==> src/rtl/ttpu_pkg.sv <==
// Shared definitions for the unit read server: default bus widths and a
// one-hot helper.
package ttpu_pkg;

    localparam int unsigned DEF_ADDR_W = 16;
    localparam int unsigned DEF_DATA_W = 8;
    localparam int unsigned MAX_UNITS  = 16;
    localparam int unsigned MAX_IDX_W  = 4;

    // One-hot of idx within an n-wide field; zero if idx is out of range.
    // Callers truncate the result to their own unit count.
    function automatic logic [MAX_UNITS-1:0] onehot(input int unsigned idx,
                                                    input int unsigned n);
        logic [MAX_UNITS-1:0] v;
        v = '0;
        if ((idx < n) && (idx < MAX_UNITS)) begin
            v[idx[MAX_IDX_W-1:0]] = 1'b1;
        end
        return v;
    endfunction

endpackage

==> src/rtl/unit_read_server_if.sv <==
// Unit-side request/response bundle of the read server. The master modport
// is the requesting side (pointer array / MAC units), slave is the server.
interface unit_read_server_if
    import ttpu_pkg::*;
#(
    parameter int unsigned N_UNITS = 4,
    parameter int unsigned ADDR_W  = DEF_ADDR_W,
    parameter int unsigned DATA_W  = DEF_DATA_W
);

    logic [N_UNITS-1:0]             active_units;
    logic [N_UNITS-1:0]             req_valid;
    logic [N_UNITS-1:0][ADDR_W-1:0] req_addr;
    logic [N_UNITS-1:0]             req_ready;
    logic [N_UNITS-1:0]             resp_valid;
    logic [N_UNITS-1:0][DATA_W-1:0] resp_data;

    modport master (
        output active_units,
        output req_valid,
        output req_addr,
        input  req_ready,
        input  resp_valid,
        input  resp_data
    );

    modport slave (
        input  active_units,
        input  req_valid,
        input  req_addr,
        output req_ready,
        output resp_valid,
        output resp_data
    );

endinterface

==> src/rtl/rr_arbiter.sv <==
// Round-robin arbiter: grants the first requester at or above the pointer,
// wrapping, and moves the pointer just past the winner when advanced.
module rr_arbiter
    import ttpu_pkg::*;
#(
    parameter int unsigned N = 4,
    localparam int unsigned IdxW = (N > 1) ? $clog2(N) : 1
) (
    input  logic            clk,
    input  logic            rst_n,
    input  logic [N-1:0]    req_i,
    input  logic            advance_i,
    output logic [N-1:0]    grant_onehot_o,
    output logic [IdxW-1:0] grant_idx_o
);

    logic [IdxW-1:0] ptr_q, ptr_d;
    logic [IdxW:0]   cand;
    logic            found;

    // Scan upward from the pointer, wrapping, and pick the first requester.
    always_comb begin
        grant_idx_o = '0;
        found       = 1'b0;
        cand        = '0;
        for (int unsigned k = 0; k < N; k++) begin
            cand = {1'b0, ptr_q} + (IdxW + 1)'(k);
            if (cand >= (IdxW + 1)'(N)) begin
                cand = cand - (IdxW + 1)'(N);
            end
            if (!found && req_i[cand[IdxW-1:0]]) begin
                found       = 1'b1;
                grant_idx_o = cand[IdxW-1:0];
            end
        end
        grant_onehot_o = found ? N'(onehot(32'(grant_idx_o), N)) : '0;
    end

    // Next pointer: one past the winner, wrapping the last unit back to 0.
    always_comb begin
        ptr_d = ptr_q;
        if (advance_i) begin
            ptr_d = (grant_idx_o == IdxW'(N - 1)) ? '0 : grant_idx_o + IdxW'(1);
        end
    end

    // Pointer register.
    always_ff @(posedge clk) begin
        if (!rst_n) begin
            ptr_q <= '0;
        end else begin
            ptr_q <= ptr_d;
        end
    end

endmodule

==> src/rtl/unit_read_server.sv <==
// Read-side responder: arbitrates per-unit read requests onto a single-port
// SRAM with 1-cycle read latency and routes each word back to its requester.
module unit_read_server
    import ttpu_pkg::*;
#(
    parameter int unsigned N_UNITS = 4,
    parameter int unsigned ADDR_W  = DEF_ADDR_W,
    parameter int unsigned DATA_W  = DEF_DATA_W,
    localparam int unsigned IdxW   = (N_UNITS > 1) ? $clog2(N_UNITS) : 1
) (
    input  logic                clk,
    input  logic                rst_n,
    unit_read_server_if.slave   bus_io,
    output logic                mem_en,
    output logic [ADDR_W-1:0]   mem_addr,
    input  logic [DATA_W-1:0]   mem_rdata,
    output logic                busy
);

    logic [N_UNITS-1:0] elig;
    logic [N_UNITS-1:0] grant_oh;
    logic [IdxW-1:0]    grant_idx;
    logic               accept;

    logic                           s1_valid_q, s1_valid_d;
    logic [IdxW-1:0]                s1_id_q, s1_id_d;
    logic [N_UNITS-1:0]             resp_valid_q, resp_valid_d;
    logic [N_UNITS-1:0][DATA_W-1:0] resp_data_q, resp_data_d;

    // Reset gates eligibility so nothing is granted while rst_n is low.
    assign elig   = bus_io.req_valid & bus_io.active_units & {N_UNITS{rst_n}};
    // A grant is issued whenever anyone is eligible, and valid is already
    // part of eligibility, so every grant is an accept.
    assign accept = |elig;

    rr_arbiter #(
        .N (N_UNITS)
    ) u_arb (
        .clk            (clk),
        .rst_n          (rst_n),
        .req_i          (elig),
        .advance_i      (accept),
        .grant_onehot_o (grant_oh),
        .grant_idx_o    (grant_idx)
    );

    // Combinational request side: grant and SRAM address in the same cycle.
    always_comb begin
        bus_io.req_ready = grant_oh;
        mem_en           = accept;
        mem_addr         = accept ? bus_io.req_addr[grant_idx] : '0;
    end

    // Next state of the read pipeline and the per-unit response demux.
    always_comb begin
        s1_valid_d   = accept;
        s1_id_d      = accept ? grant_idx : s1_id_q;
        resp_valid_d = '0;
        resp_data_d  = resp_data_q;
        if (s1_valid_q) begin
            resp_valid_d           = N_UNITS'(onehot(32'(s1_id_q), N_UNITS));
            resp_data_d[s1_id_q]   = mem_rdata;
        end
    end

    // Pipeline and response registers; reset drops any read in flight.
    always_ff @(posedge clk) begin
        if (!rst_n) begin
            s1_valid_q   <= 1'b0;
            s1_id_q      <= '0;
            resp_valid_q <= '0;
            resp_data_q  <= '0;
        end else begin
            s1_valid_q   <= s1_valid_d;
            s1_id_q      <= s1_id_d;
            resp_valid_q <= resp_valid_d;
            resp_data_q  <= resp_data_d;
        end
    end

    // Registered response outputs and activity flag.
    always_comb begin
        bus_io.resp_valid = resp_valid_q;
        bus_io.resp_data  = resp_data_q;
        busy              = accept | s1_valid_q | (|resp_valid_q);
    end

endmodule

==> src/flat_wrapper.sv <==
// flat-port wrapper written by rule: the top's interface ports become plain ports
module unit_read_server_flat import ttpu_pkg::*;
#(
    parameter int unsigned N_UNITS = 4,
    parameter int unsigned ADDR_W  = DEF_ADDR_W,
    parameter int unsigned DATA_W  = DEF_DATA_W,
    localparam int unsigned IdxW   = (N_UNITS > 1) ? $clog2(N_UNITS) : 1
)
  (clk, rst_n, mem_en, mem_addr, mem_rdata, busy, bus_io_active_units, bus_io_req_valid, bus_io_req_addr, bus_io_req_ready, bus_io_resp_valid, bus_io_resp_data);
  unit_read_server_if #(.N_UNITS(N_UNITS), .ADDR_W(ADDR_W), .DATA_W(DATA_W)) bus_io_i ();
  input  logic clk;
  input  logic rst_n;
  output logic mem_en;
  output logic [ADDR_W-1:0] mem_addr;
  input  logic [DATA_W-1:0] mem_rdata;
  output logic busy;
  input wire logic [$bits(bus_io_i.active_units)-1:0] bus_io_active_units;
  input wire logic [$bits(bus_io_i.req_valid)-1:0] bus_io_req_valid;
  input wire logic [$bits(bus_io_i.req_addr)-1:0] bus_io_req_addr;
  output wire logic [$bits(bus_io_i.req_ready)-1:0] bus_io_req_ready;
  output wire logic [$bits(bus_io_i.resp_valid)-1:0] bus_io_resp_valid;
  output wire logic [$bits(bus_io_i.resp_data)-1:0] bus_io_resp_data;
  assign bus_io_i.active_units = bus_io_active_units;
  assign bus_io_i.req_valid = bus_io_req_valid;
  assign bus_io_i.req_addr = bus_io_req_addr;
  assign bus_io_req_ready = bus_io_i.req_ready;
  assign bus_io_resp_valid = bus_io_i.resp_valid;
  assign bus_io_resp_data = bus_io_i.resp_data;
  unit_read_server #(.N_UNITS(N_UNITS), .ADDR_W(ADDR_W), .DATA_W(DATA_W)) u_core (.clk(clk), .rst_n(rst_n), .bus_io(bus_io_i), .mem_en(mem_en), .mem_addr(mem_addr), .mem_rdata(mem_rdata), .busy(busy));
endmodule
==> config.mk <==
export PLATFORM = ihp-sg13g2
export DESIGN_NAME = unit_read_server_flat
export DESIGN_NICKNAME = d
export VERILOG_FILES = /design/src/rtl/ttpu_pkg.sv /design/src/rtl/unit_read_server_if.sv /design/src/rtl/rr_arbiter.sv /design/src/rtl/unit_read_server.sv /design/src/flat_wrapper.sv
export SDC_FILE = /design/constraint.sdc
export NUM_CORES = 1
export LEC_CHECK = 0
export BUFFER_PORTS_ARGS = -buffer_cell sg13g2_buf_2
export CAP_MARGIN = 15
export CORE_MARGIN = 20
export CORE_UTILIZATION = 47
export DETAILED_ROUTE_END_ITERATION = 6
export GPL_TIMING_DRIVEN = 1
export HOLD_SLACK_MARGIN = 0.05
export PLACE_DENSITY = 0.92
export SETUP_SLACK_MARGIN = 0.05
export SLEW_MARGIN = 20
export SYNTH_ARGS = -nofsm -noshare
export SYNTH_HDL_FRONTEND = slang
export SYNTH_SLANG_ARGS = --single-unit
==> constraint.sdc <==
create_clock -name clk -period 1.55 [get_ports clk]
set_input_delay 0.2325 -clock clk [delete_from_list [all_inputs] [get_ports clk]]
set_output_delay 0.2325 -clock clk [all_outputs]
set_load 0.01 [all_outputs]
==> out/results.ini <==
[status]
outcome=finished, violations left
violations=setup timing

[cts]
clk_pin_slew_ns=0.05
cts_tree=done
cts_buffers=9
htree_levels=3
cts_root_buffer=buf_4
clk_latency_ns=0.22
clock_path_buffers=2
cts_hold_buffers=0
clock-sinks=41

[timing]
layout_min_cycle_time_ns=1.71
drv_fanout=0
setup_viol=19
maxSlewViolCount=0
hold_slack_ns=0.204
tightest_slew_ns=0.291
rsz0062_at_grt=true
period_share=1.10
final_hold_viol_count=0
layout_setup_ws_ns=-0.162
fin_skew_ns=0.00462
max_freq_ghz=0.584
slew_headroom=0.884
setup_tns_ns=-2.42

[route]
drtPass1Iterations=4
drc_errors=0
wl_per_cell_um=27.8
vias=2420
viasPerCell=5.37
wirelength_mm=12.6
ant_nets=0
drt_iter0_drc=129

[synthesis]
ys_ff_latch=41
ys_seq_area_frac=0.473
synth_xor_xnor_area_share=0
syn-mean-instance-area_um2=18.5
synth_compound_area_frac=0.0983
syn_area_um2=4240
synth-simple-area-share=0.202
ys.flop_type=dfrbpq_1
synth_comb_area_leader=simple AND/OR/NAND/NOR gates
syn-instance-count=230
synth_top_area_share=0.473
yosysWarnings=1
yosys.area.top_type=dfrbpq_1
synth_mux_area_frac=0.178
synthTopCellsByArea=dfrbpq_1 47%, mux4_1 14%, nand2_1 6.0%, and2_1 6.0%, a21oi_1 5.6%
yosysUniqueCellTypes=29

[layout]
antenna_cells=0
final_cell_mix=142 x buf_2, 41 x tiehi, 39 x dfrbpq_1, 35 x nand2_1, 29 x buf_1
seq_area_um2=2010
finalNetCount=528
final_layout_size_suffix_gt1_frac=0.375
multi_input_area_um2=2040
fill_cells=379
syn2layout_area_growth_pct=47.2
layout_commonest_cell=buf_2

[job]
cap_violations=0

[critical_path]
path_buf_inv=5
crit_arrival_ns=1.48
rrSetupSlack_ns=0.29
r2r_cells=10
critPathRequiredTime_ns=1.32
max_stage_delay_ns=0.20
cp-end-kind=output pin
crit_path_cell_trace=buf_2 > inv_1 > nor2_1 > o21ai_1 > a221oi_1 > buf_4 > buf_1 > mux4_1 > and2_1 > buf_2
r2r_start=u_core.u_arb.ptr_q[0]
critPathKind=reg -> out
r2r-end=u_core.s1_id_q[1]
critical_path.slowest_cell=dfrbpq_2
crit_family=buffers and inverters
crit_top_cell=buf_2
worstPathMaxFanout=5
startpoint_type=register

[global_route]
antenna_found_initial=0
grt_pass1_wl_mm=18.0
overflow=0
grt_max_degree=9
track_usage=0.0932
grt_pass1_vias=2450

[worst_hold_path]
hold_depth=3
min_to=u_core.bus_io.resp_data[15]
min_from=mem_rdata[7]
hold_class=in -> reg

[power_and_ir_drop]
p_leak_nw=192
power_density_nw_per_um2=388
ir_worst_vdd_mv=4.01
finalPower_mw=2.42

[floorplanning]
fp.dieArea_um2=18200
num_io_pins=140
core_um2=8580
die_w_um=135
fp.dieH_um=135
tap_cells=0
rows=24
initial_utilization=0.495

[place]
place_hpwl_mm=10.3
place_worst_setup_slack_ns=-0.0619
port_buffers=139
gp_congestion=0.590

## final cells by class
type,count,area share
Timing Repair Buffer,180,0.273
Clock buffer,9,0.0209
Sequential cell,41,0.322
Clock inverter,7,0.00610
Inverter,5,0.00465
Tie cell,41,0.0476
Multi-Input combinational cell,168,0.326
## power by group
| group | switching [mW] | internal, mW |
|---|---|---|
| Clock | 0.248 | 0.227 |
| Combinational | 0.204 | 0.252 |
| Sequential | 0.0163 | 1.48 |
| Total | 0.468 | 1.95 |
## worst max path at each step
stage / slack, ns / depth (start not counted) / from / endpoint
finish: -0.16 / 10 / u_core.u_arb.ptr_q[0] / mem_addr[2]
floorplan: 0.16 / 8 / rst_n / mem_addr[0]
detailed placement: -0.06 / 10 / rst_n / mem_addr[10]
CTS: -0.14 / 9 / u_core.u_arb.ptr_q[1] / mem_addr[10]
global route: -0.22 / 9 / u_core.u_arb.ptr_q[1] / mem_addr[12]
global placement: -0.02 / 10 / rst_n / mem_addr[14]
## what timing repair did
| item | 4_1_cts | 5_1_grt |
|---|---|---|
| pin swaps | 3 | 1 |
| gates resized for setup | 7 | 4 |
| setup endpoints to repair | 20 | 20 |
| setup buffers | 7 | 2 |
## synthesized netlist by cell type (all sizes together), types with 2 or more instances
library cell,n
and2,28
a221oi,2
inv,5
dfrbpq,41
buf,15
nor2b,5
mux2,8
mux4,16
nor2,7
o21ai,11
nand3,9
a21oi,28
nand2,36
nand2b,9
nor3,3
## per-stage QoR
stage | cell area [µm²] | std cells | utilization
3_5_place_dp | 5950 | 426 | 0.694
2_1_floorplan | 4530 | 270 | -
3_3_place_gp | 5950 | 426 | 0.694
5_1_grt | 6250 | 451 | 0.728
4_1_cts | 6210 | 449 | 0.724
6_report | 6250 | 451 | 0.728
## cell families (layout without fill, tap and decap cells)
kind of cell           after synthesis  count (layout)
AND/OR/NAND/NOR                    101             101
AO/OA/AOI/OAI                       43              43
flip-flops                          41              41
multiplexers                        24              24
buffers and inverters               20             201
other                                1              41
## registers in the layout, summed over array words and instances (netlist names)
signal and flops:
u_core.bus_io.resp_valid 4, u_core.bus_io.resp_data 32, u_core.s1_valid_q 1, u_core.s1_id_q 2
u_core.u_arb.ptr_q 2
## worst register-to-register path: cells and delay by family, from the launching register on
family / cells / stage delay, ns
buf+inv: 5 / 0.52
flops: 1 / 0.20
compound gates: 3 / 0.32
simple gates: 2 / 0.12
## layer usage
layer   vias up  wire [µm]  track usage
Metal4        0        230      0.00131
Metal1     1249          -            -
Metal5        -          0            0
Metal2     1111       7780        0.271
Metal3       60       4550        0.120
Power figures use the tool's default switching activity.
